This design was run with a modified .lib file in place of the original IHP SG13G2 PDK's. Gate delays, capacitances and power were changed (see the excerpt below), so these are not the results of the original IHP SG13G2. The PDK's .lef, .gds and wire RC files are unchanged.

<file path="config.mk">
export PLATFORM = ihp-sg13g2
export DESIGN_NAME = id_ex_pipe
export DESIGN_NICKNAME = d
export VERILOG_FILES = /design/src/rtl/id_ex_pipe.sv
export SDC_FILE = /design/constraint.sdc
export NUM_CORES = 1
export LEC_CHECK = 0
export BUFFER_PORTS_ARGS = -buffer_cell sg13g2_buf_4
export CELL_PAD_IN_SITES_DETAIL_PLACEMENT = 2
export CELL_PAD_IN_SITES_GLOBAL_PLACEMENT = 2
export CORE_MARGIN = 25
export CORE_UTILIZATION = 34
export CTS_BUF_LIST = sg13g2_buf_4 sg13g2_buf_8 sg13g2_buf_16
export CTS_CLUSTER_SIZE = 5
export DETAILED_ROUTE_END_ITERATION = 6
export GPL_TIMING_DRIVEN = 1
export LIB_FILES = /design/modified/sg13g2_stdcell_typ_1p20V_25C.lib
export PLACE_DENSITY = 0.87
export SLEW_MARGIN = 20
export SYNTH_ARGS = -nofsm -noshare
export SYNTH_HDL_FRONTEND = slang
export SYNTH_SLANG_ARGS = --single-unit
</file>
<file path="constraint.sdc">
create_clock -name clk -period 1.8 [get_ports clk]
set_input_delay 0.18 -clock clk [delete_from_list [all_inputs] [get_ports clk]]
set_output_delay 0.18 -clock clk [all_outputs]
set_load 0.005 [all_outputs]
</file>
<file path="src/rtl/id_ex_pipe.sv">
// ID/EX pipeline register with load-use stall, flush bubble and EX hold.
// Optional ID_EX_PERF_EN adds perf_bubbles / perf_hold event counters.
module id_ex_pipe #(
    parameter int XLEN    = 64,
    parameter int ALUOP_W = 5
) (
    input  logic               clk,
    input  logic               rst,
    input  logic               id_valid,
    input  logic [4:0]         id_rs1,
    input  logic [4:0]         id_rs2,
    input  logic [4:0]         id_rd,
    input  logic [XLEN-1:0]    id_op1,
    input  logic [XLEN-1:0]    id_op2,
    input  logic               id_imm,
    input  logic [ALUOP_W-1:0] id_alu_op,
    input  logic               id_is_load,
    input  logic               id_reg_write,
    input  logic               flush,
    input  logic               ex_hold,
    output logic               id_stall,
`ifdef ID_EX_PERF_EN
    output logic [31:0]        perf_bubbles,
    output logic [31:0]        perf_hold,
`endif
    output logic               ex_valid,
    output logic [4:0]         ex_rs1,
    output logic [4:0]         ex_rs2,
    output logic [4:0]         ex_rd,
    output logic [XLEN-1:0]    ex_op1,
    output logic [XLEN-1:0]    ex_op2,
    output logic               ex_imm,
    output logic               ex_is_load,
    output logic               ex_reg_write,
    output logic [ALUOP_W-1:0] ex_alu_op
);

    typedef struct packed {
        logic               valid;
        logic [4:0]         rs1;
        logic [4:0]         rs2;
        logic [4:0]         rd;
        logic [XLEN-1:0]    op1;
        logic [XLEN-1:0]    op2;
        logic               imm;
        logic               is_load;
        logic               reg_write;
        logic [ALUOP_W-1:0] alu_op;
    } slot_t;

    slot_t r_slot;
    slot_t w_bubble;
    slot_t w_load;
    logic  w_luh;
    logic  w_rs1_hit;
    logic  w_rs2_hit;

    assign w_rs1_hit = (id_rs1 == r_slot.rd);
    assign w_rs2_hit = !id_imm && (id_rs2 == r_slot.rd);
    assign w_luh = r_slot.valid && r_slot.is_load && (r_slot.rd != 5'd0)
                && (w_rs1_hit || w_rs2_hit) && id_valid;

    assign id_stall = !rst && (w_luh || ex_hold);

    // Bubble uses rd=0/imm=1 so the forwarding compares never select it.
    always_comb begin
        w_bubble     = '0;
        w_bubble.imm = 1'b1;
    end

    always_comb begin
        w_load           = '0;
        w_load.valid     = id_valid;
        w_load.rs1       = id_rs1;
        w_load.rs2       = id_rs2;
        w_load.rd        = id_reg_write ? id_rd : 5'd0;
        w_load.op1       = id_op1;
        w_load.op2       = id_op2;
        w_load.imm       = id_imm;
        w_load.is_load   = id_is_load;
        w_load.reg_write = id_reg_write;
        w_load.alu_op    = id_alu_op;
    end

    always_ff @(posedge clk) begin
        if (rst) begin
            r_slot <= '0;
        end else if (!ex_hold) begin
            if (flush || w_luh) begin
                r_slot <= w_bubble;
            end else begin
                r_slot <= w_load;
            end
        end
    end

    assign ex_valid     = r_slot.valid;
    assign ex_rs1       = r_slot.rs1;
    assign ex_rs2       = r_slot.rs2;
    assign ex_rd        = r_slot.rd;
    assign ex_op1       = r_slot.op1;
    assign ex_op2       = r_slot.op2;
    assign ex_imm       = r_slot.imm;
    assign ex_is_load   = r_slot.is_load;
    assign ex_reg_write = r_slot.reg_write;
    assign ex_alu_op    = r_slot.alu_op;

`ifdef ID_EX_PERF_EN
    logic [31:0] r_perf_bubbles;
    logic [31:0] r_perf_hold;

    // Only hazard bubbles count; a flush bubble is a redirect, not a stall.
    always_ff @(posedge clk) begin
        if (rst) begin
            r_perf_bubbles <= '0;
            r_perf_hold    <= '0;
        end else if (ex_hold) begin
            r_perf_hold <= r_perf_hold + 32'd1;
        end else if (w_luh && !flush) begin
            r_perf_bubbles <= r_perf_bubbles + 32'd1;
        end
    end

    assign perf_bubbles = r_perf_bubbles;
    assign perf_hold    = r_perf_hold;
`endif

endmodule
</file>
<file path="ihp-sg13g2_excerpts/config.mk">
# Excerpt of ihp-sg13g2/config.mk
# A value set with ?= is a default, which the design's own settings replace.
export DONT_USE_CELLS += \
sg13g2_lgcp_1 \
sg13g2_sighold \
sg13g2_slgcp_1 \
sg13g2_dfrbp_2
export CORE_MARGIN ?= 17.5
export PLACE_DENSITY ?= 0.65
export MIN_ROUTING_LAYER    ?= Metal2
export MAX_ROUTING_LAYER    ?= Metal5
</file>
<file path="ihp-sg13g2_excerpts/tech.lef">
# Excerpt of ihp-sg13g2/lef/sg13g2_tech.lef
LAYER Metal1
  TYPE ROUTING ;
  DIRECTION HORIZONTAL ;
  PITCH 0.42 ;
  WIDTH 0.16 ;
END Metal1
LAYER Metal2
  TYPE ROUTING ;
  DIRECTION VERTICAL ;
  PITCH 0.48 ;
  WIDTH 0.20 ;
END Metal2
LAYER Metal3
  TYPE ROUTING ;
  DIRECTION HORIZONTAL ;
  PITCH 0.42 ;
  WIDTH 0.20 ;
END Metal3
LAYER Metal4
  TYPE ROUTING ;
  DIRECTION VERTICAL ;
  PITCH 0.48 ;
  WIDTH 0.20 ;
END Metal4
LAYER Metal5
  TYPE ROUTING ;
  DIRECTION HORIZONTAL ;
  PITCH 0.42 ;
  WIDTH 0.20 ;
END Metal5
# Excerpt of ihp-sg13g2/lef/sg13g2_stdcell.lef
SITE CoreSite
  CLASS CORE ;
  SIZE 0.48 BY 3.78 ;
END CoreSite
</file>
<file path="ihp-sg13g2_excerpts/setRC.tcl">
# Excerpt of ihp-sg13g2/setRC.tcl
# Resistance in kohm and capacitance in pF, per um of wire. Final timing uses extracted values instead.
set_layer_rc -layer Metal2 -resistance 2.53519E-03 -capacitance 1.69121E-04
set_layer_rc -layer Metal3 -resistance 1.54329E-03 -capacitance 1.82832E-04
set_layer_rc -layer Metal4 -resistance 6.31424E-04 -capacitance 1.66454E-04
set_layer_rc -layer Metal5 -resistance 6.84051E-04 -capacitance 8.57431E-05
set_wire_rc -signal -resistance 2.07259E-03 -capacitance 1.73072E-04
set_wire_rc -clock -resistance 2.48603E-03 -capacitance 1.44812E-04
</file>
<file path="ihp-sg13g2_excerpts/modified/cells.lib">
/* modified .lib: these are not the original PDK's values */
/* Excerpt of the modified library that the flow read. Cells: for some kinds of gate, the type with
   the most total area after synthesis (run 1). Some cells of the worst setup path after synthesis
   (run 1) are included. Some of that path's arcs have their delay table, with only the index points
   near the path's slews and loads. Where several tables fit an arc's edges, the slowest sets its
   delay; tables that set no delay on this path are left out. Further tables are examples, with
   their first few index points only. Everything else is left out. */
/* /design/modified/sg13g2_stdcell_typ_1p20V_25C.lib (modified) */
library (sg13g2_stdcell_typ_1p20V_25C) {
  delay_model : table_lookup;
  capacitive_load_unit (1,pf);
  leakage_power_unit : "1pW";
  time_unit : "1ns";
  voltage_unit : "1V";
  nom_voltage : 1.2;
  power_lut_template (POWER_7x7ds1) {
    variable_1 : input_transition_time;
    variable_2 : total_output_net_capacitance;
  }
  lu_table_template (TIMING_DELAY_7x7ds1) {
    variable_1 : input_net_transition;
    variable_2 : total_output_net_capacitance;
  }
  power_lut_template (passive_POWER_7x1ds1) {
    variable_1 : input_transition_time;
  }
  cell (sg13g2_a221oi_1) {
    area : 14.5152;
    cell_leakage_power : 97.8707;
    pin (Y) {
      direction : "output";
      function : "!((A1*A2)+(B1*B2)+C1)";
      timing () {
        related_pin : "B1";
        timing_sense : negative_unate;
        timing_type : combinational;
        when : "(A1 * !A2 * B2 * !C1)";
        cell_fall (TIMING_DELAY_7x7ds1) {
          index_1 ("0.0186, 0.0966");
          index_2 ("0.001, 0.0234");
          values ( \
            "0.0406718, 0.125083", \
            "0.0687393, 0.162752" \
          );
        }
      }
      internal_power () {
        related_pin : "C1";
        rise_power (POWER_7x7ds1) {
          index_1 ("0.0186, 0.0966");
          index_2 ("0.001, 0.0234, 0.039");
          values ( \
            "0.0040976, 0.00444115, 0.0044423", \
            "0.00394006, 0.00417839, 0.00421642" \
          );
        }
      }
    }
    pin (A1) {
      direction : "input";
      capacitance : 0.00284789;
      rise_capacitance : 0.0028236;
      fall_capacitance : 0.00287218;
    }
    pin (A2) {
      direction : "input";
      capacitance : 0.00288237;
      rise_capacitance : 0.00292873;
      fall_capacitance : 0.00283602;
    }
    pin (B1) {
      direction : "input";
      capacitance : 0.00280755;
      rise_capacitance : 0.00279956;
      fall_capacitance : 0.00281554;
    }
    pin (B2) {
      direction : "input";
      capacitance : 0.00289977;
      rise_capacitance : 0.00296184;
      fall_capacitance : 0.0028377;
    }
    pin (C1) {
      direction : "input";
      capacitance : 0.00274166;
      rise_capacitance : 0.00281604;
      fall_capacitance : 0.00266729;
    }
  }
  cell (sg13g2_and2_1) {
    area : 9.072;
    cell_leakage_power : 145.867;
    pin (X) {
      direction : "output";
      function : "(A*B)";
      timing () {
        related_pin : "A";
        timing_sense : positive_unate;
        timing_type : combinational;
        cell_rise (TIMING_DELAY_7x7ds1) {
          index_1 ("0.0186, 0.0966, 0.174");
          index_2 ("0.001, 0.0234, 0.039");
          values ( \
            "0.0987833, 0.201272, 0.26639", \
            "0.146746, 0.250685, 0.315689", \
            "0.17822, 0.283391, 0.348732" \
          );
        }
      }
      internal_power () {
        related_pin : "B";
        rise_power (POWER_7x7ds1) {
          index_1 ("0.0186, 0.0966");
          index_2 ("0.001, 0.0234");
          values ( \
            "0.00548293, 0.00576533", \
            "0.00530995, 0.00556275" \
          );
        }
      }
    }
    pin (A) {
      direction : "input";
      capacitance : 0.00277139;
      rise_capacitance : 0.00277336;
      fall_capacitance : 0.00276941;
    }
    pin (B) {
      direction : "input";
      capacitance : 0.00276437;
      rise_capacitance : 0.00282256;
      fall_capacitance : 0.00270619;
    }
  }
  cell (sg13g2_buf_16) {
    area : 45.36;
    pin (X) {
      direction : "output";
      function : "A";
      timing () {
        related_pin : "A";
        timing_sense : positive_unate;
        timing_type : combinational;
        cell_rise (TIMING_DELAY_7x7ds1) {
          index_1 ("0.0186, 0.0966, 0.174");
          index_2 ("0.001, 0.3744, 0.624");
          values ( \
            "0.0856335, 0.198811, 0.266225", \
            "0.143223, 0.258227, 0.325498", \
            "0.18058, 0.298668, 0.365641" \
          );
        }
      }
    }
    pin (A) {
      direction : "input";
      capacitance : 0.0194369;
      rise_capacitance : 0.0197628;
      fall_capacitance : 0.019111;
    }
  }
  cell (sg13g2_buf_2) {
    area : 9.072;
    cell_leakage_power : 127.081;
    pin (X) {
      direction : "output";
      function : "A";
    }
    pin (A) {
      direction : "input";
      capacitance : 0.00298596;
      rise_capacitance : 0.00303582;
      fall_capacitance : 0.00293609;
    }
  }
  cell (sg13g2_dfrbpq_1) {
    area : 48.9888;
    cell_leakage_power : 336.941;
    pin (Q) {
      direction : "output";
      function : "IQ";
      timing () {
        related_pin : "CLK";
        timing_sense : non_unate;
        timing_type : rising_edge;
        cell_fall (TIMING_DELAY_7x7ds1) {
          index_1 ("0.0186, 0.0966");
          index_2 ("0.001, 0.0234, 0.039");
          values ( \
            "0.226799, 0.307403, 0.358285", \
            "0.282084, 0.362874, 0.413956" \
          );
        }
      }
    }
    pin (CLK) {
      direction : "input";
      capacitance : 0.00293586;
      rise_capacitance : 0.00314751;
      fall_capacitance : 0.00268893;
      internal_power () {
        rise_power (passive_POWER_7x1ds1) {
          index_1 ("0.0186, 0.0966");
          values ( \
            "0.00673855, 0.0065029" \
          );
        }
      }
    }
    pin (D) {
      direction : "input";
      capacitance : 0.0015048;
      rise_capacitance : 0.0014941;
      fall_capacitance : 0.0015155;
    }
    pin (RESET_B) {
      direction : "input";
      capacitance : 0.00539186;
      rise_capacitance : 0.00540239;
      fall_capacitance : 0.00538308;
    }
    ff (IQ,IQN) {
      clear : "RESET_B'";
      clocked_on : "CLK";
      next_state : "D";
    }
  }
  cell (sg13g2_inv_1) {
    area : 5.4432;
    cell_leakage_power : 60.4831;
    pin (Y) {
      direction : "output";
      function : "!(A)";
      timing () {
        related_pin : "A";
        timing_sense : negative_unate;
        timing_type : combinational;
        cell_rise (TIMING_DELAY_7x7ds1) {
          index_1 ("0.0186, 0.0966");
          index_2 ("0.001, 0.0234, 0.039");
          values ( \
            "0.020976, 0.0865948, 0.1307", \
            "0.0406301, 0.129927, 0.175789" \
          );
        }
      }
    }
    pin (A) {
      direction : "input";
      capacitance : 0.00289612;
      rise_capacitance : 0.00294839;
      fall_capacitance : 0.00284387;
    }
  }
  cell (sg13g2_nand2b_1) {
    area : 9.072;
    cell_leakage_power : 129.904;
    pin (Y) {
      direction : "output";
      function : "!(!A_N*B)";
      timing () {
        related_pin : "A_N";
        timing_sense : positive_unate;
        timing_type : combinational;
        cell_fall (TIMING_DELAY_7x7ds1) {
          index_1 ("0.0186, 0.0966");
          index_2 ("0.001, 0.0234, 0.039");
          values ( \
            "0.0720478, 0.182489, 0.25618", \
            "0.109087, 0.22021, 0.294078" \
          );
        }
      }
    }
    pin (A_N) {
      direction : "input";
      capacitance : 0.00275788;
      rise_capacitance : 0.00279468;
      fall_capacitance : 0.00272108;
    }
    pin (B) {
      direction : "input";
      capacitance : 0.00372121;
      rise_capacitance : 0.00386676;
      fall_capacitance : 0.00357566;
    }
  }
  cell (sg13g2_nor3_2) {
    area : 16.3296;
    cell_leakage_power : 146.711;
    pin (Y) {
      direction : "output";
      function : "!(A+B+C)";
    }
    pin (A) {
      direction : "input";
      capacitance : 0.00760279;
      rise_capacitance : 0.00751596;
      fall_capacitance : 0.00768962;
    }
    pin (B) {
      direction : "input";
      capacitance : 0.00759238;
      rise_capacitance : 0.0075902;
      fall_capacitance : 0.00759454;
    }
    pin (C) {
      direction : "input";
      capacitance : 0.00735484;
      rise_capacitance : 0.00758096;
      fall_capacitance : 0.00712871;
    }
  }
  cell (sg13g2_nor4_2) {
    area : 21.7728;
    pin (Y) {
      direction : "output";
      function : "!(A+B+C+D)";
      timing () {
        related_pin : "A";
        timing_sense : negative_unate;
        timing_type : combinational;
        cell_rise (TIMING_DELAY_7x7ds1) {
          index_1 ("0.0966, 0.174, 0.3294");
          index_2 ("0.001, 0.0468");
          values ( \
            "0.150326, 0.453332", \
            "0.168645, 0.474819", \
            "0.193531, 0.512571" \
          );
        }
      }
    }
    pin (A) {
      direction : "input";
      capacitance : 0.00760172;
      rise_capacitance : 0.0075139;
      fall_capacitance : 0.00768953;
    }
    pin (B) {
      direction : "input";
      capacitance : 0.00754665;
      rise_capacitance : 0.00752375;
      fall_capacitance : 0.00756954;
    }
    pin (C) {
      direction : "input";
      capacitance : 0.00748712;
      rise_capacitance : 0.0075242;
      fall_capacitance : 0.00745004;
    }
    pin (D) {
      direction : "input";
      capacitance : 0.00730484;
      rise_capacitance : 0.00754866;
      fall_capacitance : 0.00706102;
    }
  }
  cell (sg13g2_o21ai_1) {
    area : 9.072;
    cell_leakage_power : 127.906;
    pin (Y) {
      direction : "output";
      function : "!((A1+A2)*B1)";
      timing () {
        related_pin : "A1";
        timing_sense : negative_unate;
        timing_type : combinational;
        cell_rise (TIMING_DELAY_7x7ds1) {
          index_1 ("0.0186, 0.0966");
          index_2 ("0.001, 0.0234, 0.039");
          values ( \
            "0.0828835, 0.277297, 0.41042", \
            "0.118232, 0.31748, 0.450953" \
          );
        }
      }
    }
    pin (A1) {
      direction : "input";
      capacitance : 0.0034727;
      rise_capacitance : 0.00356811;
      fall_capacitance : 0.00337729;
    }
    pin (A2) {
      direction : "input";
      capacitance : 0.00344082;
      rise_capacitance : 0.00363337;
      fall_capacitance : 0.00324827;
    }
    pin (B1) {
      direction : "input";
      capacitance : 0.00330592;
      rise_capacitance : 0.00339861;
      fall_capacitance : 0.00321323;
    }
  }
  cell (sg13g2_or2_1) {
    area : 9.072;
    cell_leakage_power : 91.916;
    pin (X) {
      direction : "output";
      function : "(A+B)";
      timing () {
        related_pin : "A";
        timing_sense : positive_unate;
        timing_type : combinational;
        cell_rise (TIMING_DELAY_7x7ds1) {
          index_1 ("0.0186, 0.0966");
          index_2 ("0.001, 0.0234");
          values ( \
            "0.0845501, 0.183511", \
            "0.140296, 0.240042" \
          );
        }
      }
    }
    pin (A) {
      direction : "input";
      capacitance : 0.00214781;
      rise_capacitance : 0.00213959;
      fall_capacitance : 0.00215603;
    }
    pin (B) {
      direction : "input";
      capacitance : 0.00199849;
      rise_capacitance : 0.0020436;
      fall_capacitance : 0.00195338;
    }
  }
  cell (sg13g2_tiehi) {
    area : 7.2576;
    cell_leakage_power : 55.1628;
    pin (L_HI) {
      direction : "output";
      function : "1";
    }
  }
  cell (sg13g2_xor2_1) {
    area : 14.5152;
    cell_leakage_power : 114.587;
    pin (X) {
      direction : "output";
      function : "(A^B)";
      timing () {
        related_pin : "A";
        timing_sense : positive_unate;
        timing_type : combinational;
        when : "!B";
        cell_fall (TIMING_DELAY_7x7ds1) {
          index_1 ("0.0966, 0.174");
          index_2 ("0.001, 0.0234, 0.039");
          values ( \
            "0.195858, 0.300937, 0.360728", \
            "0.228519, 0.336509, 0.396712" \
          );
        }
      }
    }
    pin (A) {
      direction : "input";
      capacitance : 0.00597508;
      rise_capacitance : 0.0060462;
      fall_capacitance : 0.00590396;
    }
    pin (B) {
      direction : "input";
      capacitance : 0.00534103;
      rise_capacitance : 0.00542544;
      fall_capacitance : 0.00525663;
    }
  }
}
</file>
# results with the modified .lib
Cells and area after synthesis (run 1), for the excerpt's cell types

Cells by type:

| library cell                  | count | area (µm²) |
|---|---|---|
| dfrbpq_1                      | 152   | 7446.3 |
| a221oi_1                      | 149   | 2162.8 |
| and2_1                        | 148   | 1342.7 |
| nand2b_1                      | 146   | 1324.5 |
| buf_2                         | 73    | 662.3 |
| buf_16                        | 11    | 499.0 |
| xor2_1                        | 10    | 145.2 |
| o21ai_1                       | 6     | 54.4 |
| or2_1                         | 5     | 45.4 |
| nor3_2                        | 2     | 32.7 |
| nor4_2                        | 1     | 21.8 |
| tiehi                         | 1     | 7.3 |
| inv_1                         | 1     | 5.4 |
| types not in the excerpt (11) | 367   | 3579.8 |
| all cells                     | 1072  | 17329.3 |

Worst setup path after synthesis (run 1), arc by arc

OpenSTA, ideal clock, no wires.

Path kind: reg-to-reg
Launch clock arrival: 0.0000 ns

Arc by arc:

| library cell | pins     | edges        | input transition (ns) | fanout | output load (pF) | cell delay (ns) | output arrival (ns) |
|---|---|---|---|---|---|---|---|
| dfrbpq_1     | CLK to Q | rise to fall | 0.0000                | 5      | 0.0240           | 0.2962          | 0.2962 |
| xor2_1       | A to X   | fall to fall | 0.1184                | 1      | 0.0077           | 0.2367          | 0.5329 |
| nor4_2       | A to Y   | fall to rise | 0.1332                | 1      | 0.0099           | 0.2184          | 0.7513 |
| buf_8        | A to X   | rise to rise | 0.1702                | 6      | 0.0418           | 0.2046          | 0.9559 |
| buf_16       | A to X   | rise to rise | 0.0621                | 10     | 0.1976           | 0.1779          | 1.1338 |
| buf_16       | A to X   | rise to rise | 0.0972                | 10     | 0.0280           | 0.1518          | 1.2856 |
| a221oi_1     | B1 to Y  | rise to fall | 0.0376                | 1      | 0.0027           | 0.0542          | 1.3398 |
| nand2b_1     | A_N to Y | fall to fall | 0.0645                | 1      | 0.0015           | 0.0964          | 1.4362 |

Arrival: 1.4362 ns
Required time: 1.6195 ns
Setup slack: 0.1834 ns

# results with the modified .lib
==> impl_metrics.ini, run 1 <==
[clocking]
cts-root-buf = buf_8
cts-buffers-inserted = 49
path_clk_slew_ns = 0.05
clkSinkCount = 152
cts.path.max_buffers = 3
cts_tree = built
insertion_delay_ns = 0.67
htree_levels = 5

[timing]
relSlewSlack_pct = 84.9
final-hold-violation-count = 0
tightest_slew_ns = 0.380
fin_crit_sh_pct = 138
finalHoldWorstSlack_ns = 0.105
rsz0062_at_grt = yes
setup_viol = 152
post-route-min-period_ns = 2.49
skew_ns = 0.0280
finalWorstSetupSlack_ns = -0.692
fanout_violations = 1
final_max_slew_viol_count = 0
fmax_mhz = 401

[drt]
drtIter0Drc = 1328
wl_metal2_mm = 51.6
wl_metal4_mm = 8.68
drtPass1Iterations = 5
ant_nets = 0
drc = 0
vias = 13400
wl_metal3_mm = 34.8
wire_per_inst_um = 50.0
viasPerCell = 7.04
totalWireLength_mm = 95.1

[place]
placed_cell_area_um2 = 24600
io_buffer_count = 308
place_congestion = 0.593
dp_cells = 1655
dp_hpwl_mm = 49.3

[flow_run]
maxCapViolations = 0

[min_path]
hp-class = in2reg
min_to = ex_rs1[3]
hp-start = id_rs1[3]
worstHoldPathCells = 4

[synth]
synth_top_area_cell = dfrbpq_1
synth_cell_type_count = 24
syn-cell-area_um2 = 17300
synth.top_cell.area_share_pct = 43.0
yosys_register_bits = 152
syn_area_per_cell_um2 = 16.2
yosys-top-cells-area = dfrbpq_1, a221oi_1, a22oi_1, and2_1, nand2b_1
ys_warn_count = 1
synth_cells = 1072
synth_seq_area_share_pct = 43.0

[critical_path]
critPathLaunchType = register
r2r_end = ex_op2[20]
crit_path_end_kind = primary output
r2r-start = ex_rd[2]
critPathRequiredTime_ns = 1.62
crit_fanout = 3
reg2reg_slack_ns = -0.54
r2r.worst_path.cells = 9
critical_path_arrival_ns = 2.31
worst-setup-path-type = reg2out

[power]
p_per_area_nw_per_um2 = 317
ir_worst_vdd_uv = 10900
p_leak_nw = 1370
finalPower_mw = 9.63

[global_route]
antenna_found_initial = 1
grt_pass1_vias = 13300
grt_pass1_wl_mm = 126
grt_max_degree = 17
gr-total-overflow = 0
grt_use_total_pct = 15.0

[layout]
final_util_pct = 60.5
drive_gt1_share_pct = 29.5
synthToLayoutAreaGrowth_pct = 75.3
final_common_cell = buf_4
finalNonFillerCells = 1902
fill_cells = 2851
final_cell_mix = buf_4, dlygate4sd3_1, tiehi
fin_area_um2 = 30400
finalNetCount = 2051

[die]
ios = 309
start_util_pct = 34.5
die_width_um = 276
dieArea_um2 = 76100
rows = 59
core-area_um2 = 50200
die_y_um = 276
nWellTaps = 0

[run_status]
status = finished, violations left
violations = max-fanout violations, negative setup slack
[cell usage after synthesis]
cell and n:
nor4_2 1, nor3_1 2, nand2_1 149, o21ai_1 6
a21o_1 7, buf_16 11, or2_1 5, buf_4 6
nand3_1 6, buf_1 28, a21oi_1 2, xor2_1 10
a221oi_1 149, and2_1 148, nor3_2 2, nor2b_1 1
tiehi 1, inv_1 1, nand2b_1 146, buf_8 18
nor2_1 3, dfrbpq_1 152, buf_2 73, a22oi_1 145
[critical path, stage by stage (launching register included)]
cell and delay [ns]:
dfrbpq_2 0.33, xor2_1 0.23, nor4_2 0.35, buf_8 0.24, a22oi_1 0.10, o21ai_1 0.17, buf_4 0.22
[per-stage QoR]
step,TNS [ns],setup WS (ns)
3_3_place_gp,-2.98,-0.0795
2_1_floorplan,0,0.183
4_1_cts,-28.94,-0.478
6_report,-48.78,-0.692
3_5_place_dp,-6.49,-0.237
5_1_grt,-56.03,-0.744
[sequential cells by signal, summed over array words and instances (netlist names)]
signal        count
ex_is_load        1
ex_rs2            5
ex_imm            1
ex_reg_write      1
ex_rd             5
ex_valid          1
ex_op2           64
ex_alu_op         5
ex_rs1            5
ex_op1           64
[cells by family after synthesis]
| kind of cell | Yosys count | synth area share [%] |
|---|---|---|
| compound gates | 309 | 22.5 |
| flops | 152 | 43.0 |
| xor+xnor | 10 | 0.838 |
| simple gates | 463 | 22.8 |
| other cells | 1 | 0.0419 |
| buf+inv | 137 | 10.9 |
[area by class of cell]
| class | count | area, um^2 | share of cell area (%) |
|---|---|---|---|
| inverters | 1 | 5.44 | 0.0179 |
| diodes | 1 | 5.44 | 0.0179 |
| clock inverters | 8 | 43.5 | 0.143 |
| flip-flops and latches | 152 | 7460 | 24.5 |
| multi-input cells | 782 | 8040 | 26.4 |
| tie cells | 152 | 1100 | 3.63 |
| repair buffers | 757 | 12200 | 40.3 |
| clock buffers | 49 | 1500 | 4.95 |
[metal layers]
metal	vias to the layer above	part of all wire, %	GRT usage [%]
Metal1	5549	-	-
Metal2	6934	54	41.7
Metal3	900	37	19.2
Metal4	6	9.1	1.62
Metal5	-	0.091	0
[timing repair]
action	in CTS	in global routing
setup buffers	30	17
endpoints found under the hold margin	152	0
cloned	0	0
hold buffers	155	0
pin swaps	23	18
resized for setup	94	50
endpoints found under the setup margin	142	153
[where the power goes]
part,switching (mW),internal (mW),total (mW)
combinational,0.976,1.16,2.14
sequential,0.140,2.95,3.09
clock,1.64,2.77,4.41
[worst max path at each step]
stage / slack [ns] / from / end
after floorplan: 0.18 / ex_rd[1] / ex_op2[26]
after global placement: -0.08 / ex_rd[4] / ex_op1[62]
after detailed placement: -0.24 / ex_rd[4] / ex_op2[38]
after CTS: -0.48 / ex_rd[3] / id_stall
after global routing: -0.74 / ex_rd[2] / id_stall
final: -0.69 / ex_rd[2] / id_stall
Note: power is estimated with default switching activity, not from simulation.
==> run 2, diff against run 1 <==
--- a/config.mk
+++ b/config.mk
@@ -16,6 +16,7 @@
 export GPL_TIMING_DRIVEN = 1
 export LIB_FILES = /design/modified/sg13g2_stdcell_typ_1p20V_25C.lib
 export PLACE_DENSITY = 0.87
+export RECOVER_POWER = 25
 export SLEW_MARGIN = 20
 export SYNTH_ARGS = -nofsm -noshare
 export SYNTH_HDL_FRONTEND = slang
# results with the modified .lib
==> impl_metrics.ini, run 2 (synthesis results as in run 1) <==
[die]
die_width_um = 276
core-area_um2 = 50200
start_util_pct = 34.5
rows = 59
nWellTaps = 0
dieArea_um2 = 76100
ios = 309
die_y_um = 276

[critical_path]
max_stage_delay_ns = 0.34
worst-setup-path-type = reg2out
critPathLaunchType = register
crit_fanout = 3
crit_chain = xor2_1 > nor4_2 > buf_8 > a22oi_1 > o21ai_1 > buf_4
critPathRequiredTime_ns = 1.62
crit_path_end_kind = primary output
critical_path_arrival_ns = 2.29
crit_path_top_delay_cell = dfrbpq_2

[timing]
tightest_slew_ns = 0.371
rsz0062_at_grt = yes
skew_ns = 0.0291
fin_crit_sh_pct = 137
final_max_slew_viol_count = 0
relSlewSlack_pct = 85.2
fanout_violations = 1
fmax_mhz = 405
setup_viol = 152
post-route-min-period_ns = 2.47
final-hold-violation-count = 0
finalWorstSetupSlack_ns = -0.667

[run_status]
violations = max-fanout violations, negative setup slack
status = finished, violations left

[place]
dp_hpwl_mm = 49.3
placed_cell_area_um2 = 24600
io_buffer_count = 308
dp_cells = 1655
place_congestion = 0.593

[clocking]
cts.path.max_buffers = 3
cts_tree = built
path_clk_slew_ns = 0.05
insertion_delay_ns = 0.67
cts-root-buf = buf_8
htree_levels = 5
clkSinkCount = 152
cts-buffers-inserted = 49

[power]
ir_worst_vdd_uv = 11000
p_per_area_nw_per_um2 = 317
p_leak_nw = 1370

[layout]
final_common_cell = buf_4
fin_area_um2 = 30300
drive_gt1_share_pct = 27.5
fill_cells = 2851
finalNetCount = 2051
synthToLayoutAreaGrowth_pct = 75.0
finalNonFillerCells = 1902
final_cell_mix = buf_4, dlygate4sd3_1, tiehi

[global_route]
grt_pass1_vias = 13300
gr-total-overflow = 0
grt_pass1_wl_mm = 126
grt_max_degree = 17
grt_use_total_pct = 15.0
antenna_found_initial = 1

[drt]
ant_nets = 0
wire_per_inst_um = 50.0
drtIter0Drc = 1333
totalWireLength_mm = 95.0
drtPass1Iterations = 5
drc = 0
viasPerCell = 7.06
vias = 13400

[flow_run]
maxCapViolations = 0

[min_path]
hp-class = in2reg
[run 2: cell count changes in the layout (fill, tap and decap cells not counted), sizes merged]
cell / change
buf: -31
dlygate4sd2: +31
[run 2: timing repair]
action,4_1_cts,5_1_grt
hold endpoints to repair,152,0
resized for setup,94,50
pin swaps,23,18
setup buffers,30,17
endpoints found under the setup margin,142,153
hold buffers,155,0
[run 2: area by class of cell]
| cell class | count | area [um^2] | area share [%] |
|---|---|---|---|
| clock inverters | 8 | 43.5 | 0.144 |
| flip-flops and latches | 152 | 7460 | 24.6 |
| diodes | 1 | 5.44 | 0.0179 |
| tie cells | 152 | 1100 | 3.64 |
| multi-input cells | 782 | 8040 | 26.5 |
| clock buffers | 49 | 1500 | 4.96 |
| repair buffers | 757 | 12200 | 40.2 |
| inverters | 1 | 5.44 | 0.0179 |
[run 2: critical path: cells and delay by family, from the launching register on]
| family | cells | cell delay [ns] |
|---|---|---|
| xor gates and xnor gates | 1 | 0.24 |
| and+or+nand+nor | 1 | 0.32 |
| DFF | 1 | 0.34 |
| AOI/OAI and AO/OA | 2 | 0.27 |
| buffers and inverters | 2 | 0.46 |
[run 2: per-stage QoR]
step	TNS, ns	worst slack (ns)	power (mW)	hold WS [ns]	util, %
CTS	-28.94	-0.478	9.19	0.00119	59.7
finish	-45.53	-0.667	9.61	0.117	60.4
global route	-55.89	-0.744	9.86	0.0773	60.4
global placement	-2.98	-0.0795	4.48	0.442	48.9
detailed placement	-6.49	-0.237	4.54	0.452	49.0
floorplan	0	0.183	3.61	0.343	-
[run 2: where the power goes]
group | switching, mW | internal (mW) | total, mW
registers | 0.134 | 2.95 | 3.08
clock network | 1.65 | 2.77 | 4.42
logic | 0.973 | 1.14 | 2.12
total | 2.75 | 6.86 | 9.61
[run 2: layer usage]
layer | routed length [um] | part of all wire [%] | vias to the layer above | track usage [%]
Metal1 | - | - | 5545 | -
Metal2 | 51300 | 54 | 6906 | 41.7
Metal3 | 34700 | 37 | 963 | 19.2
Metal4 | 9000 | 9.5 | 6 | 1.62
Metal5 | 18 | 0.019 | - | 0
[run 2: final timing paths]
check                                 from          to  slack [ns]  cells after the start
worst max-delay path              ex_rd[2]    id_stall       -0.67                      6
worst min-delay path             id_rs1[3]   ex_rs1[3]        0.12                      4
worst max register to register    ex_rd[2]  ex_op2[20]       -0.52                      9
worst min register to register  ex_op2[41]  ex_op2[41]        0.47                      2
==> run 3, diff against run 2 <==
--- a/config.mk
+++ b/config.mk
@@ -17,6 +17,7 @@
 export LIB_FILES = /design/modified/sg13g2_stdcell_typ_1p20V_25C.lib
 export PLACE_DENSITY = 0.87
 export RECOVER_POWER = 25
+export SETUP_SLACK_MARGIN = 0.05
 export SLEW_MARGIN = 20
 export SYNTH_ARGS = -nofsm -noshare
 export SYNTH_HDL_FRONTEND = slang
# results with the modified .lib
==> impl_metrics.ini, run 3 (synthesis results as in run 1) <==
[layout]
drive_gt1_share_pct = 27.7
diodes = 0
synthToLayoutAreaGrowth_pct = 77.6
multi_input_area_um2 = 8030
fill_cells = 2782
final_util_pct = 61.3
final_cell_mix = buf_4, dlygate4sd3_1, tiehi
finalNetCount = 2056
finalNonFillerCells = 1906
final_common_cell = buf_4
seq_area_um2 = 7460

[place]
dp_cells = 1655
io_buffer_count = 308
place_congestion = 0.593
dp_hpwl_mm = 49.3
place_ws_ns = -0.237

[flow_run]
maxCapViolations = 0

[timing]
fmax_mhz = 408
skew_ns = 0.0316
finalWorstSetupSlack_ns = -0.651
fin_crit_sh_pct = 136
tightest_slew_ns = 0.341
setup_viol = 151
post-route-min-period_ns = 2.45
fanout_violations = 1
final-hold-violation-count = 0
relSlewSlack_pct = 86.4
rsz0062_at_grt = yes
final_max_slew_viol_count = 0
finalHoldWorstSlack_ns = 0.194

[drt]
ant_nets = 0
drc = 0
drtPass1Iterations = 7
wl_metal2_mm = 53.5
totalWireLength_mm = 99.0
wl_metal3_mm = 36.3
drtIter0Drc = 1456
wire_per_inst_um = 52.0
viasPerCell = 7.22
wl_metal4_mm = 9.00
vias = 13800

[run_status]
violations = max-fanout violations, negative setup slack
status = finished, violations left

[die]
dieArea_um2 = 76100
die_width_um = 276
die_y_um = 276
start_util_pct = 34.5
rows = 59
ios = 309
nWellTaps = 0
core-area_um2 = 50200

[global_route]
grt_pass1_wl_mm = 125
antenna_found_initial = 0
grt_pass1_vias = 13200
grt_max_degree = 17
gr-total-overflow = 0
grt_use_total_pct = 14.8

[clocking]
clkSinkCount = 152
path_clk_slew_ns = 0.06
cts-root-buf = buf_8
cts_tree = built
insertion_delay_ns = 0.67
cts.path.max_buffers = 3
htree_levels = 5
cts-buffers-inserted = 49

[critical_path]
worst-setup-path-type = reg2out
critPathRequiredTime_ns = 1.62
critical_path_arrival_ns = 2.27
crit_fanout = 4
critPathLaunchType = register
crit_path_end_kind = primary output

[power]
sw_frac_of_total_pct = 28.7
intPower_mw = 6.90
ir_worst_vdd_uv = 20200
sequentialPowerShare_pct = 31.8
finalPower_mw = 9.68
pwr-share-clk_pct = 45.5
p_leak_nw = 1360
power_frac_comb_pct = 22.7
switching_power_mw = 2.78
p_per_area_nw_per_um2 = 314

[min_path]
hp-class = in2reg
==> run 3: layout make-up <==
type / instances / area share (%)
clock buffer: 49 / 4.88
clock inverter: 8 / 0.141
inverter: 1 / 0.0177
multi-input combinational: 782 / 26.1
sequential: 152 / 24.2
tie: 152 / 3.58
timing repair buffer: 762 / 41.1
==> run 3: worst max-delay path, stage by stage (launching register included) <==
cell	delay (ns)
dfrbpq_2	0.35
xor2_1	0.25
nor4_2	0.26
buf_8	0.22
a22oi_1	0.08
o21ai_1	0.20
buf_4	0.25
==> run 3: through the flow <==
stage	TNS, ns	cell area [um^2]
3_3_place_gp	-2.98	24600
4_1_cts	-28.94	30000
2_1_floorplan	0	18400
3_5_place_dp	-6.49	24600
5_1_grt	-55.69	30800
6_report	-40.97	30800
==> run 3: repair_timing <==
action / 4_1_cts / 5_1_grt
gates cloned: 0 / 0
hold endpoints to repair: 152 / 1
setup endpoints to repair: 153 / 153
resized for setup: 96 / 71
setup buffers: 30 / 16
pin swaps: 23 / 17
hold buffers: 155 / 1
==> run 3: power groups by stage <==
stage | sequential, mW | clock (mW) | combinational, mW
2_1_floorplan | 3.06 | 0 | 0.553
3_3_place_gp | 3.09 | 0 | 1.39
3_5_place_dp | 3.10 | 0 | 1.44
4_1_cts | 3.06 | 4.24 | 1.89
5_1_grt | 3.09 | 4.56 | 2.29
6_report | 3.08 | 4.40 | 2.20
==> run 3: routing by layer <==
metal	track usage, %	share of wire (%)	vias up
Metal5	0	0.19	-
Metal4	1.51	9.1	10
Metal3	19.5	37	979
Metal2	40.6	54	7208
Metal1	-	-	5569
==> run 3: final timing paths <==
| path | startpoint | end | slack [ns] | cells past startpoint |
|---|---|---|---|---|
| min reg2reg | ex_op2[41] | ex_op2[41] | 0.47 | 2 |
| max | ex_rd[1] | id_stall | -0.65 | 6 |
| min | id_valid | ex_rd[4] | 0.19 | 5 |
| max reg2reg | ex_rd[1] | ex_op2[32] | -0.48 | 9 |
